### src/rtl/permuter_lanes_pipe_if.sv
// rtl/permuter_lanes_pipe_if.sv - valid/ready lane-beat bus for the lane permuter
interface permuter_lanes_pipe_if #(
    parameter int LANES = 8,
    parameter int WIDTH = 4,
    localparam int CW = $clog2(LANES)
);
    logic                   in_valid;
    logic                   in_ready;
    logic [LANES*WIDTH-1:0] in_data;
    logic [CW-1:0]          in_ctrl;
    logic                   in_mode;
    logic                   out_valid;
    logic                   out_ready;
    logic [LANES*WIDTH-1:0] out_data;

    modport master (
        output in_valid, in_data, in_ctrl, in_mode, out_ready,
        input  in_ready, out_valid, out_data
    );

    modport slave (
        input  in_valid, in_data, in_ctrl, in_mode, out_ready,
        output in_ready, out_valid, out_data
    );
endinterface

### src/rtl/permuter_lanes_pipe.sv
// rtl/permuter_lanes_pipe.sv - log2(LANES)-stage registered XOR/rotate lane permuter
module permuter_lanes_pipe #(
    parameter int LANES = 8,
    parameter int WIDTH = 4,
    localparam int CW = $clog2(LANES)
) (
    input logic                  clk,
    input logic                  rst_n,
    permuter_lanes_pipe_if.slave bus
);
    localparam int DW = LANES * WIDTH;

    logic [CW-1:0] v;
    logic [CW-1:0] en;
    logic [DW-1:0] d    [CW];
    logic [CW-1:0] c    [CW];
    logic          m    [CW];

    logic          up_v [CW];
    logic [DW-1:0] up_d [CW];
    logic [CW-1:0] up_c [CW];
    logic          up_m [CW];
    logic [DW-1:0] nd   [CW];

    // Stage s moves lanes by distance 2^s; chaining all stages composes to ctrl.
    function automatic logic [DW-1:0] stage_perm(
        input logic [DW-1:0] din,
        input int            s,
        input logic          sel,
        input logic          rot
    );
        logic [DW-1:0] r;
        int            src;
        r = din;
        if (sel) begin
            for (int i = 0; i < LANES; i++) begin
                src = rot ? ((i + (1 << s)) & (LANES - 1)) : (i ^ (1 << s));
                r[i*WIDTH +: WIDTH] = din[src*WIDTH +: WIDTH];
            end
        end
        return r;
    endfunction

    // A stage may load if any stage at or downstream of it is empty, or the sink drains.
    always_comb begin : enable_chain
        logic bubble;
        bubble = 1'b0;
        en     = '0;
        for (int s = CW - 1; s >= 0; s--) begin
            bubble = bubble | ~v[s];
            en[s]  = bubble | bus.out_ready;
        end
    end

    always_comb begin
        up_v[0] = bus.in_valid;
        up_d[0] = bus.in_data;
        up_c[0] = bus.in_ctrl;
        up_m[0] = bus.in_mode;
        for (int s = 1; s < CW; s++) begin
            up_v[s] = v[s-1];
            up_d[s] = d[s-1];
            up_c[s] = c[s-1];
            up_m[s] = m[s-1];
        end
        for (int s = 0; s < CW; s++) begin
            nd[s] = stage_perm(up_d[s], s, up_c[s][s], up_m[s]);
        end
    end

    always_ff @(posedge clk or negedge rst_n) begin
        if (!rst_n) begin
            for (int s = 0; s < CW; s++) begin
                v[s] <= 1'b0;
                d[s] <= '0;
                c[s] <= '0;
                m[s] <= 1'b0;
            end
        end else begin
            for (int s = 0; s < CW; s++) begin
                if (en[s]) begin
                    v[s] <= up_v[s];
                    d[s] <= nd[s];
                    c[s] <= up_c[s];
                    m[s] <= up_m[s];
                end
            end
        end
    end

    assign bus.in_ready  = en[0];
    assign bus.out_valid = v[CW-1];
    assign bus.out_data  = d[CW-1];
endmodule

### src/flat_wrapper.sv
// flat-port wrapper written by rule: the top's interface ports become plain ports
module permuter_lanes_pipe_flat 
#(
    parameter int LANES = 8,
    parameter int WIDTH = 4,
    localparam int CW = $clog2(LANES)
)
  (clk, rst_n, bus_in_valid, bus_in_data, bus_in_ctrl, bus_in_mode, bus_out_ready, bus_in_ready, bus_out_valid, bus_out_data);
  permuter_lanes_pipe_if #(.LANES(LANES), .WIDTH(WIDTH)) bus_i ();
  input logic clk;
  input logic rst_n;
  input wire logic [$bits(bus_i.in_valid)-1:0] bus_in_valid;
  input wire logic [$bits(bus_i.in_data)-1:0] bus_in_data;
  input wire logic [$bits(bus_i.in_ctrl)-1:0] bus_in_ctrl;
  input wire logic [$bits(bus_i.in_mode)-1:0] bus_in_mode;
  input wire logic [$bits(bus_i.out_ready)-1:0] bus_out_ready;
  output wire logic [$bits(bus_i.in_ready)-1:0] bus_in_ready;
  output wire logic [$bits(bus_i.out_valid)-1:0] bus_out_valid;
  output wire logic [$bits(bus_i.out_data)-1:0] bus_out_data;
  assign bus_i.in_valid = bus_in_valid;
  assign bus_i.in_data = bus_in_data;
  assign bus_i.in_ctrl = bus_in_ctrl;
  assign bus_i.in_mode = bus_in_mode;
  assign bus_i.out_ready = bus_out_ready;
  assign bus_in_ready = bus_i.in_ready;
  assign bus_out_valid = bus_i.out_valid;
  assign bus_out_data = bus_i.out_data;
  permuter_lanes_pipe #(.LANES(LANES), .WIDTH(WIDTH)) u_core (.clk(clk), .rst_n(rst_n), .bus(bus_i));
endmodule
### config.mk
export PLATFORM = asap7
export DESIGN_NAME = permuter_lanes_pipe_flat
export DESIGN_NICKNAME = d
export VERILOG_FILES = /design/src/rtl/permuter_lanes_pipe_if.sv /design/src/rtl/permuter_lanes_pipe.sv /design/src/flat_wrapper.sv
export SDC_FILE = /design/constraint.sdc
export NUM_CORES = 1
export LEC_CHECK = 0
export ABC_CLOCK_PERIOD_IN_PS = 220
export BUFFER_PORTS_ARGS = -buffer_cell BUFx2_ASAP7_75t_R
export CAP_MARGIN = 20
export CORE_AREA = 1 1 19.6 19.8
export CORNER = BC
export DETAILED_ROUTE_END_ITERATION = 8
export DIE_AREA = 0 0 20.6 20.8
export MAX_ROUTING_LAYER = M5
export PLACE_DENSITY = 0.44
export RECOVER_POWER = 50
export SLEW_MARGIN = 20
export SYNTH_ARGS = -nofsm -noshare
export SYNTH_HDL_FRONTEND = slang
export SYNTH_SLANG_ARGS = --single-unit
### constraint.sdc
# times in ps, capacitances in fF
create_clock -name clk -period 220 [get_ports clk]
set_clock_uncertainty 20 [all_clocks]
set_input_delay 44 -clock clk [delete_from_list [all_inputs] [get_ports clk]]
set_output_delay 44 -clock clk [all_outputs]
set_load 3 [all_outputs]
### asap7_excerpts/config.mk
# Some lines of asap7/config.mk
# The design's config.mk overrides what is set with ?=.
export DONT_USE_CELLS          = *x1p*_ASAP7* *xp*_ASAP7*
export DONT_USE_CELLS          += SDF* ICG*
export MIN_ROUTING_LAYER       ?= M2
export MIN_CLK_ROUTING_LAYER   ?= M4
export MAX_ROUTING_LAYER       ?= M7
### asap7_excerpts/tech.lef
# Some lines of asap7/lef/asap7_tech_1x_201209.lef
LAYER M2
  TYPE ROUTING ;
  DIRECTION HORIZONTAL ;
  WIDTH 0.018 ;
  PITCH 0.045 0.036 ;
END M2
LAYER M3
  TYPE ROUTING ;
  DIRECTION VERTICAL ;
  PITCH 0.036 ;
  WIDTH 0.018 ;
END M3
LAYER M4
  TYPE ROUTING ;
  DIRECTION HORIZONTAL ;
  PITCH 0.048 ;
  WIDTH 0.024 ;
END M4
LAYER M5
  TYPE ROUTING ;
  DIRECTION VERTICAL ;
  PITCH 0.048 ;
  WIDTH 0.024 ;
END M5
LAYER M6
  TYPE ROUTING ;
  DIRECTION HORIZONTAL ;
  PITCH 0.064 ;
  WIDTH 0.032 ;
END M6
LAYER M7
  TYPE ROUTING ;
  DIRECTION VERTICAL ;
  PITCH 0.064 ;
  WIDTH 0.032 ;
  TYPE ROUTING ;
  DIRECTION VERTICAL ;
END M7
# Some lines of asap7/lef/asap7sc7p5t_28_R_1x_220121a.lef
SITE asap7sc7p5t
  CLASS CORE ;
  SIZE 0.054 BY 0.270 ;
END asap7sc7p5t
### asap7_excerpts/setRC.tcl
# Some lines of asap7/setRC.tcl
# Resistance in kohm and capacitance in fF, per um of wire. Final timing uses extracted values instead.
set_layer_rc -layer M2 -resistance 4.62311E-02 -capacitance 1.84542E-01
set_layer_rc -layer M3 -resistance 3.63251E-02 -capacitance 1.53955E-01
set_layer_rc -layer M4 -resistance 2.03083E-02 -capacitance 1.89434E-01
set_layer_rc -layer M5 -resistance 1.93005E-02 -capacitance 1.71593E-01
set_layer_rc -layer M6 -resistance 1.18619E-02 -capacitance 1.76146E-01
set_layer_rc -layer M7 -resistance 1.25311E-02 -capacitance 1.47030E-01
set_wire_rc -signal -resistance 3.23151E-02 -capacitance 1.73323E-01
set_wire_rc -clock -resistance 5.13971E-02 -capacitance 1.44549E-01
### asap7_excerpts/cells.lib
/* Parts of the Liberty data used for synthesis and timing (excerpt, values as in the source). It
   holds, for a selection of cell families, the type with the most total area after synthesis (run
   1). It also covers part of the worst setup path after synthesis (run 1). Some of that path's arcs
   have their delay table, with only the index points near the path's slews and loads. Units and
   nominal conditions, the same in each file, are given once. Everything else is left out. */
/* asap7/lib/NLDM/asap7sc7p5t_AO_RVT_FF_nldm_211120.lib.gz */
library (asap7sc7p5t_AO_RVT_FF_nldm_211120) {
  delay_model : table_lookup;
  capacitive_load_unit (1,ff);
  leakage_power_unit : "1pW";
  time_unit : "1ps";
  voltage_unit : "1V";
  input_threshold_pct_fall : 50;
  input_threshold_pct_rise : 50;
  nom_temperature : 0;
  nom_voltage : 0.77;
  output_threshold_pct_fall : 50;
  output_threshold_pct_rise : 50;
  slew_lower_threshold_pct_fall : 10;
  slew_lower_threshold_pct_rise : 10;
  slew_upper_threshold_pct_fall : 90;
  slew_upper_threshold_pct_rise : 90;
  operating_conditions (PVT_0P77V_0C) {
    process : 1;
    temperature : 0;
    voltage : 0.77;
  }
  cell (AO21x1_ASAP7_75t_R) {
    area : 0.08748;
    leakage_power () {
      value : 82.0151;
    }
    pin (Y) {
      direction : output;
      function : "(A1 * A2) + (B)";
      max_capacitance : 46.08;
    }
    pin (A1) {
      direction : input;
      capacitance : 0.620008;
    }
    pin (A2) {
      direction : input;
      capacitance : 0.634173;
    }
    pin (B) {
      direction : input;
      capacitance : 0.634463;
    }
  }
}
/* asap7/lib/NLDM/asap7sc7p5t_INVBUF_RVT_FF_nldm_220122.lib.gz */
library (asap7sc7p5t_INVBUF_RVT_FF_nldm_211120) {
  lu_table_template (delay_template_7x7_x1) {
    variable_1 : input_net_transition;
    variable_2 : total_output_net_capacitance;
  }
  cell (BUFx6f_ASAP7_75t_R) {
    area : 0.1458;
    pin (Y) {
      direction : output;
      function : "A";
      max_capacitance : 184.32;
      timing () {
        related_pin : "A";
        timing_sense : positive_unate;
        timing_type : combinational;
        cell_fall (delay_template_7x7_x1) {
          index_1 ("5, 10, 20");
          index_2 ("11.52, 23.04, 46.08");
          values ( \
            "16.0337, 20.8956, 30.1405", \
            "17.745, 22.5971, 31.841", \
            "20.795, 25.6444, 34.9128" \
          );
        }
      }
    }
    pin (A) {
      direction : input;
      capacitance : 1.33316;
    }
  }
  cell (INVx4_ASAP7_75t_R) {
    area : 0.08748;
    pin (Y) {
      direction : output;
      function : "!A";
      max_capacitance : 184.32;
      timing () {
        related_pin : "A";
        timing_sense : negative_unate;
        timing_type : combinational;
        cell_fall (delay_template_7x7_x1) {
          index_1 ("20, 40");
          index_2 ("2.88, 5.76, 11.52");
          values ( \
            "7.1301, 9.94438, 14.2799", \
            "8.92144, 12.7233, 18.5092" \
          );
        }
      }
    }
    pin (A) {
      direction : input;
      capacitance : 2.5933;
    }
  }
}
/* asap7/lib/NLDM/asap7sc7p5t_OA_RVT_FF_nldm_211120.lib.gz */
library (asap7sc7p5t_OA_RVT_FF_nldm_211120) {
  cell (OA211x2_ASAP7_75t_R) {
    area : 0.11664;
    leakage_power () {
      value : 109.87;
    }
    pin (Y) {
      direction : output;
      function : "(A1 * B * C) + (A2 * B * C)";
      max_capacitance : 92.16;
    }
    pin (A1) {
      direction : input;
      capacitance : 0.541166;
    }
    pin (A2) {
      direction : input;
      capacitance : 0.570419;
    }
    pin (B) {
      direction : input;
      capacitance : 0.437017;
    }
    pin (C) {
      direction : input;
      capacitance : 0.447261;
    }
  }
}
/* asap7/lib/NLDM/asap7sc7p5t_SIMPLE_RVT_FF_nldm_211120.lib.gz */
library (asap7sc7p5t_SIMPLE_RVT_FF_nldm_250407) {
  lu_table_template (delay_template_7x7) {
    variable_1 : input_net_transition;
    variable_2 : total_output_net_capacitance;
  }
  cell (NAND2x1_ASAP7_75t_R) {
    area : 0.08748;
    cell_leakage_power : 73.0228;
    leakage_power () {
      value : 73.0228;
    }
    pin (Y) {
      direction : output;
      function : "(!A) + (!B)";
      max_capacitance : 46.08;
    }
    pin (A) {
      direction : input;
      capacitance : 1.07898;
    }
    pin (B) {
      direction : input;
      capacitance : 1.08055;
    }
  }
  cell (NOR2x2_ASAP7_75t_R) {
    area : 0.1458;
    pin (Y) {
      direction : output;
      function : "(!A * !B)";
      max_capacitance : 92.16;
      timing () {
        related_pin : "B";
        timing_sense : negative_unate;
        timing_type : combinational;
        cell_rise (delay_template_7x7) {
          index_1 ("20, 40");
          index_2 ("5.76, 11.52");
          values ( \
            "16.54, 24.08", \
            "21.14, 30.3126" \
          );
        }
      }
    }
    pin (A) {
      direction : input;
      capacitance : 2.10831;
    }
    pin (B) {
      direction : input;
      capacitance : 2.22658;
    }
  }
  cell (OR3x2_ASAP7_75t_R) {
    area : 0.10206;
    pin (Y) {
      direction : output;
      function : "(A) + (B) + (C)";
      max_capacitance : 92.16;
      timing () {
        related_pin : "A";
        timing_sense : positive_unate;
        timing_type : combinational;
        cell_fall (delay_template_7x7) {
          index_1 ("10, 20, 40, 80");
          index_2 ("1.44, 2.88, 5.76");
          values ( \
            "23.9562, 26.8677, 31.597", \
            "26.8068, 29.7121, 34.4338", \
            "32.2855, 35.246, 39.9826", \
            "40.2805, 43.2826, 48.1743" \
          );
        }
      }
    }
    pin (A) {
      direction : input;
      capacitance : 0.654571;
    }
    pin (B) {
      direction : input;
      capacitance : 0.613134;
    }
    pin (C) {
      direction : input;
      capacitance : 0.643408;
    }
  }
}
/* asap7/lib/NLDM/asap7sc7p5t_SEQ_RVT_FF_nldm_220123.lib */
library (asap7sc7p5t_SEQ_RVT_FF_nldm_220123) {
  lu_table_template (delay_template_7x7) {
    variable_1 : input_net_transition;
    variable_2 : total_output_net_capacitance;
  }
  cell (DFFASRHQNx1_ASAP7_75t_R) {
    area : 0.37908;
    leakage_power () {
      value : 190.671;
    }
    pin (QN) {
      direction : output;
      function : "IQN";
      max_capacitance : 46.08;
      timing () {
        related_pin : "CLK";
        timing_sense : non_unate;
        timing_type : rising_edge;
        cell_fall (delay_template_7x7) {
          index_1 ("5, 10");
          index_2 ("2.88, 5.76");
          values ( \
            "46.7566, 56.3899", \
            "48.2945, 57.9249" \
          );
        }
      }
    }
    pin (CLK) {
      direction : input;
      capacitance : 0.503152;
    }
    pin (D) {
      direction : input;
      capacitance : 0.623429;
    }
    pin (RESETN) {
      direction : input;
      capacitance : 0.802909;
    }
    pin (SETN) {
      direction : input;
      capacitance : 1.16446;
    }
    ff (IQN,IQNN) {
      clear : "!SETN";
      clocked_on : "CLK";
      next_state : "!D";
      preset : "!RESETN";
    }
  }
}
=== Yosys cells after proc, flatten, opt, wreduce, memory -nomap -nowiden ===
Index checks and enable logic that the tools add are counted.

* $lt $le $gt $ge: 0
* Reductions and logical operators: 0
* Bitwise operators: 8
* Multipliers: 0
* $add $sub $neg: 0
* Div/mod/pow operators: 0
* Shift operators: 8
* Muxes and demuxes: 11
* Eq/ne operators: 0

{| class="wikitable"
|+ Operators with widths
! operator !! count
|-
| $shiftx A32 B32 Y4 || 8
|-
| $mux W32 || 3
|-
| $mux W3 || 6
|-
| $or A1 B1 Y1 || 5
|-
| $mux W2 || 2
|-
| $not A1 Y1 || 3
|}

* ROM bits: 0
* Input port bits: 40
* Word-level logic and storage cells: 36
* Latch bits: 0
* Flip-flop bits (word level): 106
* Bits in writable memories: 0
* Memories kept: 0

=== Logic depth before layout (Yosys ltp) ===
Gate-level depths: netlist (run 1).

* Depth after elaboration: 4
* Gate-level depth with buffers: 6

=== Worst setup path after synthesis (run 1) ===
No wires, ideal clock.

* Path type: register to output
* Start: register u_core.v[2]
* End: output port bus_in_ready
* Cell stages (with the launch flop): 6
* Buffers on the path: 2
* Arrival time: 163.8 ps
* Path slack: -7.8 ps
* Path through: DFFASRHQNx1 > OR3x2 > NOR2x2 > INVx4 > BUFx6f > BUFx6f

* Cells in the longest elaborated chain, start to end: 4

{| class="wikitable"
|+ RTL lines
! item !! line !! RTL
|-
| start, declared || permuter_lanes_pipe.sv:13 || <nowiki>logic [CW-1:0] v;</nowiki>
|-
| start signal, assigned by index || permuter_lanes_pipe.sv:82 || <nowiki>v[s] <= up_v[s];</nowiki>
|-
| $not A1 Y1 || permuter_lanes_pipe.sv:50 || <nowiki>bubble = bubble | ~v[s];</nowiki>
|-
| $or A1 B1 Y1 (2 in a row) || permuter_lanes_pipe.sv:50 ||
|-
| $or A1 B1 Y1 || permuter_lanes_pipe.sv:51 || <nowiki>en[s] = bubble | bus.out_ready;</nowiki>
|-
| end, declared || flat_wrapper.sv:17 || <nowiki>output wire logic [$bits(bus_i.in_ready)-1:0] bus_in_ready;</nowiki>
|}

No other way between the ends.

=== Final worst setup path (run 1) ===
Same ends and word-level chain as after synthesis.

=== Cells and area after synthesis (run 1), for the excerpt's cell types ===
{| class="wikitable"
|+ Instances and area
! cell !! count !! area (µm²)
|-
| DFFASRHQNx1 || 103 || 39.045
|-
| OA211x2 || 96 || 11.197
|-
| NAND2x1 || 98 || 8.573
|-
| AO21x1 || 67 || 5.861
|-
| BUFx6f || 2 || 0.292
|-
| NOR2x2 || 1 || 0.146
|-
| OR3x2 || 1 || 0.102
|-
| INVx4 || 1 || 0.087
|-
| other types (12) || 264 || 19.887
|-
| all cells || 633 || 85.191
|}

=== Slew, load and delay along the worst setup path after synthesis (run 1) ===
No wires, ideal clock.

* Path type: register to output
* Launch clock arrival: 0.0 ps

{| class="wikitable"
|+ Arcs
! cell !! pins !! edge in and out !! input transition (ps) !! load (fF) !! arc delay (ps)
|-
| DFFASRHQNx1 || CLK to QN || rise to fall || 0.0 || 4.43 || 50.4
|-
| OR3x2 || A to Y || fall to fall || 34.2 || 5.53 || 38.0
|-
| NOR2x2 || B to Y || fall to rise || 20.8 || 10.28 || 22.7
|-
| INVx4 || A to Y || rise to fall || 35.4 || 5.88 || 12.2
|-
| BUFx6f || A to Y || fall to fall || 15.1 || 12.91 || 19.9
|-
| BUFx6f || A to Y || fall to fall || 14.5 || 15.01 || 20.6
|}

* Arrival time: 163.8 ps
* Data required time: 156.0 ps
* Path slack: -7.8 ps

==> results of run 1 <==
[layout by cell type, fill, tap and decap left out]
cell type     count
AND2x2            1
AO21x1           67
AOI21x1          17
BUFx2           137
BUFx3            24
BUFx4             9
BUFx4f            2
BUFx6f           10
CKINVDCx5p33      1
CKINVDCx6p67      1
DFFASRHQNx1     103
INVx1           114
INVx4             2
INVx5             3
NAND2x1          98
NOR2x1            4
NOR2x2            1
NOR3x1            1
OA211x2          96
OA22x2           16
OAI21x1          16
OAI22x1          16
OR2x2             2
OR3x2             1
TIEHIx1         103
[critical path: stages, from the launching register on]
cell	delay (ps)
DFFASRHQNx1	47
OR3x2	31
NOR2x2	12
INVx4	7
BUFx6f	13
[where the power goes]
group | internal [mW] | leakage, nW | total, mW | switching (mW)
logic | 0.405 | 32.7 | 0.846 | 0.441
clock network | 0.124 | 1.20 | 0.393 | 0.269
registers | 0.821 | 12.2 | 0.925 | 0.104
[synth_stat cells, drive strengths merged (2+ instances only)]
master       n
AOI21       17
OA211       96
DFFASRHQN  103
AO21        67
NOR2         5
INV        115
OAI22       16
OR2          2
OA22        16
NAND2       98
OAI21       16
BUF         78
[sequential cells by signal, summed over array words and instances (netlist names)]
register             count
u_core.c                 3
u_core.d                64
u_core.m                 1
u_core.v                 3
u_core.bus.out_data     32
[repair_timing]
action,CTS,global route
pin swaps,1,1
cloned,0,1
setup endpoints to repair,1,19
hold endpoints to repair,54,1
resized for setup,3,3
setup buffers,1,8
hold buffers,58,1
[worst paths after layout]
check | start | end | cells past startpoint
worst max-delay path | u_core.v[2]$_DFFE_PN0P_ | bus_in_ready | 4
worst min-delay path | bus_in_data[17] | u_core.d[81]$_DFFE_PN0P_ | 4
worst max register to register | u_core.v[2]$_DFFE_PN0P_ | u_core.d[68]$_DFFE_PN0P_ | 9
worst min register to register | u_core.v[0]$_DFFE_PN0P_ | u_core.v[1]$_DFFE_PN0P_ | 1
max in group asynchronous | rst_n | u_core.d[87]$_DFFE_PN0P_ | 3
min in group asynchronous | rst_n | u_core.bus.out_data[2]$_DFFE_PN0P_ | 3
[cell families (layout without fill, tap and decap cells)]
| logic type | after synthesis | after routing | share of synthesized area, % |
|---|---|---|---|
| compound gates | 228 | 228 | 30.0 |
| buf+inv | 193 | 303 | 12.8 |
| simple gates | 108 | 108 | 11.3 |
| flops | 103 | 103 | 45.8 |
| other cells | 1 | 103 | 0.0513 |
[stage by stage]
step	hold slack (ps)	instances
after floorplan	7.10	735
after global placement	19.2	899
after detailed placement	19.4	899
after CTS	0.0886	973
after global routing	0.765	983
final	3.26	983
[layout make-up]
| cell class | instances | area [µm²] |
|---|---|---|
| Fill cell | 1698 | 241 |
| Sequential cell | 103 | 39.0 |
| Clock inverter | 6 | 1.06 |
| Tap cell | 138 | 4.02 |
| Tie cell | 103 | 4.51 |
| Multi-Input combinational cell | 336 | 35.2 |
| Inverter | 115 | 5.07 |
| Timing Repair Buffer | 173 | 13.8 |
| Clock buffer | 9 | 0.919 |
[metal layers]
metal | share of wire [%] | routed length [µm] | vias up | GRT usage, %
M7 | 0 | 0 | - | -
M6 | 0 | 0 | 0 | -
M5 | 1.3 | 26 | 0 | 0.864
M4 | 4.7 | 90 | 23 | 1.82
M3 | 42 | 803 | 173 | 9.17
M2 | 52 | 1010 | 3404 | 15.3
M1 | - | - | 2378 | -
==> flow_summary.json, run 1 <==
{
  "status": "finished, violations left",
  "violations": "setup timing",
  "reg2reg_slack_ps": -0.08,
  "grt_pass1_wl_um": 2980,
  "cts_tree": "built",
  "track_usage_pct": 7.19,
  "start_kind": "flop",
  "place_congestion": 0.578,
  "syn-cell-area_um2": 85.2,
  "drc": 0,
  "crit_fanout": 2,
  "vias_per_cell": 6.08,
  "hold_viol": 0,
  "synth_top_area_cell": "DFFASRHQNx1",
  "slew_violations": 0,
  "antenna_cells": 0,
  "final_area_um2": 104,
  "crit_type": "reg2out",
  "setup_viol": 2,
  "io_buffers": 73,
  "wl_per_cell_um": 1.96,
  "required_ps": 156,
  "grt_max_degree": 49,
  "rsz0062_at_grt": "true",
  "ys_ff_latch": 103,
  "cts_buffers": 9,
  "first_iter_violations": 162,
  "hpwl_um": 1410,
  "die_w_um": 20.6,
  "cts-root-buf": "BUFx4",
  "synthTopCellsByArea": "DFFASRHQNx1 (46%), OA211x2 (13%), NAND2x1 (10%)",
  "worst_slack_ps": -9.42,
  "worst_ep_arrival_time_ps": 165,
  "fp-row-count": 69,
  "start_util_pct": 24.7,
  "ys.flop_type": "DFFASRHQNx1",
  "total_power_mw": 2.16,
  "htreeDepth": 3,
  "slew_headroom_pct": 72.2,
  "dieArea_um2": 428,
  "end_kind": "output pin",
  "tightestPinTransition_ps": 89.1,
  "pin_count": 74,
  "vias": 5978,
  "powerDensity_nw_per_um2": 20900,
  "ys_warn_count": 1,
  "final_core_util_pct": 30.0,
  "ys_seq_area_share_pct": 45.8,
  "p_leak_nw": 46.2,
  "areaGrowthSynthToFinish_pct": 21.6,
  "dpl-instance-area_um2": 96.4,
  "grt_overflow_total": 0,
  "numClockSinks": 103,
  "nets": 881,
  "place_ws_ps": 12.9,
  "postSynth.asyncResetShare_pct": 100,
  "hp-class": "in2reg",
  "fmax_ghz": 4.36,
  "dr.pass1.iters": 4,
  "design.core.area_um2": 345,
  "synth.top_cell.area_share_pct": 45.8,
  "synthCells": 633,
  "grt_pass1_vias": 5287,
  "cap_violations": 0,
  "avgSynthCellArea_um2": 0.135,
  "fin_crit_ps": 229,
  "fin_tns_setup_ps": -9.51,
  "post-route-period-util_pct": 104,
  "peakVddDrop_v": 0.00448,
  "path_clk_slew_ps": 26,
  "yosysUniqueCellTypes": 20,
  "drive_above_1_share_pct": 36.2,
  "antenna_left": 0,
  "die_h_um": 20.8,
  "clock_path_buffers": 2,
  "routed_wl_um": 1930,
  "worstSkewPairLatency_ps": 53
}
(Power assumes the default switching activity.)
==> run 2, diff against run 1 <==
Settings changed: SETUP_SLACK_MARGIN from default to 20.0.
==> run 2 against run 1 <==
Non-clock buffer count decreased by 4; first-iteration DRC count decreased by 28%; largest cell class unchanged; die area unchanged; utilization increased by 0.51 points; sequential power about the same; total power increased by 2.0%; cell count decreased by 0.31%; the run still ends with setup timing unresolved; critical path depth unchanged.
==> flow_summary.json, run 2 (synthesis gave the netlist of run 1 again) <==
{
  "htreeDepth": 3,
  "cts_tree": "built",
  "final_common_cell": "BUFx2",
  "p_leak_nw": 49.6,
  "antenna_left": 0,
  "rsz0062_at_grt": "true",
  "vias": 6091,
  "top_register": "u_core.d",
  "setup_viol": 15,
  "fillerInstances": 1702,
  "grt_pass1_wl_um": 2970,
  "end_kind": "output pin",
  "design.core.area_um2": 345,
  "path_clk_slew_ps": 27,
  "final_area_um2": 105,
  "dpl-instance-area_um2": 96.9,
  "grt_pass1_vias": 5280,
  "track_usage_pct": 7.13,
  "wl_m2_um": 1020,
  "wl_m3_um": 818,
  "drc": 0,
  "dr.pass1.iters": 3,
  "fp-row-count": 69,
  "die_w_um": 20.6,
  "whs_ps": 3.03,
  "final_core_util_pct": 30.5,
  "grt_max_degree": 66,
  "drive_above_1_share_pct": 36.3,
  "wl_per_cell_um": 1.99,
  "io_buffers": 73,
  "crit_type": "reg2out",
  "grt_overflow_total": 0,
  "place_ws_ps": 13.4,
  "required_ps": 156,
  "dieArea_um2": 428,
  "worst_slack_ps": -9.07,
  "peakVddDrop_v": 0.00600,
  "cts-root-buf": "BUFx4",
  "wl_m4_um": 82,
  "slew_headroom_pct": 74.2,
  "place_congestion": 0.575,
  "hpwl_um": 1420,
  "slew_violations": 0,
  "worst_ep_arrival_time_ps": 165,
  "antenna_cells": 0,
  "layout_common_cells": "BUFx2 (128), INVx1 (113), DFFASRHQNx1 (103), TIEHIx1 (103)",
  "die_h_um": 20.8,
  "violations": "setup timing",
  "hold_viol": 0,
  "fmax_ghz": 4.37,
  "largest_reg_flops": 64,
  "hp-class": "in2reg",
  "tightestPinTransition_ps": 82.7,
  "crit_fanout": 2,
  "cts_buffers": 9,
  "fin_crit_ps": 229,
  "areaGrowthSynthToFinish_pct": 23.7,
  "vias_per_cell": 6.22,
  "status": "finished, violations left",
  "reg2reg_depth": 8,
  "hold_depth": 4,
  "nets": 877,
  "cap_violations": 0,
  "pin_count": 74,
  "powerDensity_nw_per_um2": 20900,
  "worstSkewPairLatency_ps": 52,
  "start_kind": "flop",
  "clock_path_buffers": 2,
  "numClockSinks": 103,
  "post-route-period-util_pct": 104,
  "routed_wl_um": 1950,
  "first_iter_violations": 116,
  "fin_tns_setup_ps": -66.1,
  "start_util_pct": 24.7
}
## run 2: cell count changes in the layout (fill, tap and decap cells not counted), moves of 2 or more
| cell | previous run | this run |
|---|---|---|
| BUFx6f | 10 | 7 |
| NAND2x1 | 98 | 96 |
| BUFx2 | 137 | 128 |
| BUFx3 | 24 | 21 |
| BUFx12f | 0 | 10 |
| NAND2x2 | 0 | 2 |
## run 2: where the power goes
part           switching [mW]  internal (mW)
registers               0.106          0.821
clock network           0.264          0.142
logic                   0.445          0.428
total                   0.815           1.39
## run 2: layout make-up
class                           count  area [µm²]  area share [%]
Multi-Input combinational cell    336        35.3            33.5
Tap cell                          138        4.02            3.82
Tie cell                          103        4.51            4.28
Timing Repair Buffer              169        15.5            14.7
Inverter                          115        5.09            4.83
Clock buffer                       10        1.09            1.04
Sequential cell                   103        39.0            37.1
Clock inverter                      6       0.816           0.775
## run 2: what timing repair did
item | CTS | global route
resized for setup | 6 | 29
endpoints found under the setup margin | 2 | 58
pin swaps | 2 | 6
setup buffers | 2 | 6
endpoints found under the hold margin | 49 | 4
gates cloned | 0 | 3
hold buffers | 52 | 3
## run 2: worst paths after layout
check                                                      end  slack (ps)                startpoint
max reg2reg                           u_core.d[91]$_DFFE_PN0P_          -6   u_core.v[2]$_DFFE_PN0P_
min in group asynchronous  u_core.bus.out_data[19]$_DFFE_PN0P_           9                     rst_n
max in group asynchronous             u_core.d[40]$_DFFE_PN0P_         142                     rst_n
min reg2reg                           u_core.d[95]$_DFFE_PN0P_          19  u_core.d[95]$_DFFE_PN0P_
max                                               bus_in_ready          -9   u_core.v[2]$_DFFE_PN0P_
min                                   u_core.d[89]$_DFFE_PN0P_           3           bus_in_data[25]
## run 2: metal layers
| layer | up-vias | track usage (%) | share of wire, % |
|---|---|---|---|
| M2 | 3506 | 15.2 | 52 |
| M7 | - | - | 0 |
| M1 | 2371 | - | - |
| M6 | 0 | - | 0 |
| M5 | 0 | 1.02 | 1.5 |
| M3 | 189 | 9.27 | 42 |
| M4 | 25 | 1.50 | 4.2 |
## run 2: critical path: stages (launching register included)
cell and delay, ps:
DFFASRHQNx1 47, OR3x2 30, NOR2x2 12, INVx4 7, BUFx6f 13
## run 2: metrics by stage
step                      total power [mW]  instances
after floorplan                       1.64        735
after global placement                1.77        898
after detailed placement              1.77        898
after global routing                  2.30        980
final                                 2.21        980
after CTS                             2.20        968
==> run 3, diff against run 2 <==
Settings changed: CORE_AREA 1 1 19.6 19.8 to 1.5 1.5 20.1 20.3, DIE_AREA 0 0 20.6 20.8 to 0 0 21.6 21.8.
==> run 3 against run 2 <==
The run still ends with setup timing unresolved; worst hold slack worse by 0.64 ps; utilization is 0.059 points lower; wire length is 6.6% higher; total power is 0.87% lower; via count is 1.0% higher; first-iteration DRC count is 38% higher; sequential cell count stayed put; cell count is 0.31% higher; critical path type unchanged; largest cell class unchanged; largest power group unchanged; highest routed layer unchanged.
==> flow_summary.json, run 3 (synthesis gave the netlist of run 1 again) <==
{
  "rsz0062_at_grt": "true",
  "routed_wl_um": 2080,
  "track_usage_pct": 6.87,
  "violations": "setup timing",
  "die_h_um": 21.8,
  "dr.pass1.iters": 4,
  "first_iter_violations": 160,
  "drive_above_1_share_pct": 36.6,
  "powerDensity_nw_per_um2": 20700,
  "wl_m4_um": 127,
  "end_kind": "output pin",
  "reg2reg_slack_ps": 4,
  "fin_tns_setup_ps": -6.84,
  "fin_crit_ps": 227,
  "pin_count": 74,
  "wl_per_cell_um": 2.11,
  "vias": 6152,
  "wl_m3_um": 909,
  "p_leak_nw": 49.7,
  "tightestPinTransition_ps": 92.3,
  "grt_overflow_total": 0,
  "start_util_pct": 24.6,
  "post-route-period-util_pct": 103,
  "cpPeakStageDelay_ps": 46,
  "path_clk_slew_ps": 24,
  "crit_type": "reg2out",
  "min_from": "bus_in_data[26]",
  "p_seq_share_pct": 42.4,
  "path_cells": "OR3x2 -> NOR2x2 -> INVx4 -> BUFx6f",
  "worst_ep_arrival_time_ps": 163,
  "grt_max_degree": 53,
  "start_kind": "flop",
  "critPathSlowestCell": "DFFASRHQNx1",
  "cap_violations": 0,
  "largest_reg_flops": 64,
  "wl_m2_um": 1010,
  "slew_headroom_pct": 71.2,
  "layout_common_cells": "BUFx2 (132), INVx1 (113), DFFASRHQNx1 (103), TIEHIx1 (103), NAND2x1 (98)",
  "drc": 0,
  "total_power_mw": 2.19,
  "nets": 881,
  "top_register": "u_core.d",
  "numClockSinks": 103,
  "cp-startpoint": "u_core.v[1]$_DFFE_PN0P_",
  "final_common_cell": "BUFx2",
  "slew_violations": 0,
  "clock_path_buffers": 2,
  "hold_viol": 0,
  "final_cell_count_no_fill": 983,
  "cts_tree": "built",
  "io_buffers": 73,
  "grt_pass1_wl_um": 3110,
  "switching_share_pct": 37.4,
  "antenna_left": 0,
  "place_ws_ps": 14.9,
  "crit_fanout": 2,
  "die_w_um": 21.6,
  "peakVddDrop_v": 0.00475,
  "required_ps": 156,
  "areaGrowthSynthToFinish_pct": 23.8,
  "htreeDepth": 3,
  "fp-row-count": 69,
  "cts-root-buf": "BUFx4",
  "hp-class": "in2reg",
  "worst_slack_ps": -6.84,
  "grt_pass1_vias": 5393,
  "place_congestion": 0.584,
  "worstSkewPairLatency_ps": 51,
  "antenna_cells": 0,
  "regToRegStartpoint": "u_core.v[1]$_DFFE_PN0P_",
  "fmax_ghz": 4.41,
  "design.core.area_um2": 346,
  "status": "finished, violations left",
  "p_clk_share_pct": 17.7,
  "dieArea_um2": 471,
  "p_switching_mw": 0.818,
  "dp.cells": 897,
  "cts_buffers": 9,
  "critPathTopFamily": "flip-flops",
  "worst-path-buf-inv": 2,
  "hpwl_um": 1560,
  "setup_viol": 1,
  "intPower_mw": 1.37,
  "vias_per_cell": 6.26,
  "combPwrFrac_pct": 40.0
}
[run 3: repair_timing]
action                                 4_1_cts  5_1_grt
hold buffers                                55        0
setup endpoints to repair                    2       60
endpoints found under the hold margin       51        0
pin swaps                                    1       17
resized for setup                            9       26
cloned                                       0        4
setup buffers                                2       10
[run 3: worst reg2reg max path: stages, from the launching register on]
cell         delay (ps)
DFFASRHQNx1          46
OR3x2                31
NOR2x2               13
INVx4                 7
BUFx3                15
BUFx12f              14
BUFx12f              18
OA211x2              29
AOI21x1               9
[run 3: power by group through the flow]
stage | Clock [mW] | Sequential, mW | Combinational [mW]
finish | 0.386 | 0.927 | 0.874
global route | 0.415 | 0.938 | 0.927
CTS | 0.398 | 0.929 | 0.855
detailed placement | 0 | 0.949 | 0.822
global placement | 0 | 0.948 | 0.820
floorplan | 0 | 0.932 | 0.704
[run 3: stage by stage]
step | hold WS, ps | utilization [%] | area [µm²]
after floorplan | 7.10 | - | 89.9
after global placement | 17.8 | 27.8 | 96.3
after detailed placement | 18.4 | 27.8 | 96.3
after CTS | 0.331 | 29.7 | 103
after global routing | 1.61 | 30.5 | 105
final | 2.39 | 30.5 | 105
[run 3: layout make-up]
type,instances,area (µm²)
well taps,138,4.02
flip-flops and latches,103,39.0
fillers,1728,241
inverters,115,5.09
repair buffers,173,15.7
clock inverters,6,0.846
multi-input cells,336,35.4
clock buffers,9,0.919
tie cells,103,4.51
[run 3: final timing paths]
check | end | cells after the start
setup reg to reg | u_core.d[91]$_DFFE_PN0P_ | 8
hold / removal | u_core.d[90]$_DFFE_PN0P_ | 4
min in group asynchronous | u_core.bus.out_data[19]$_DFFE_PN0P_ | 4
max in group asynchronous | u_core.v[0]$_DFFE_PN0P_ | 4
hold reg to reg | u_core.d[95]$_DFFE_PN0P_ | 1
setup / recovery | bus_in_ready | 4
[run 3: metal layers]
layer,up-vias,track usage [%],share of wire [%]
M1,2377,-,-
M3,231,9.22,44
M5,0,0.930,1.3
M4,26,1.50,6.1
M6,0,-,0
M2,3518,14.4,49
M7,-,-,0
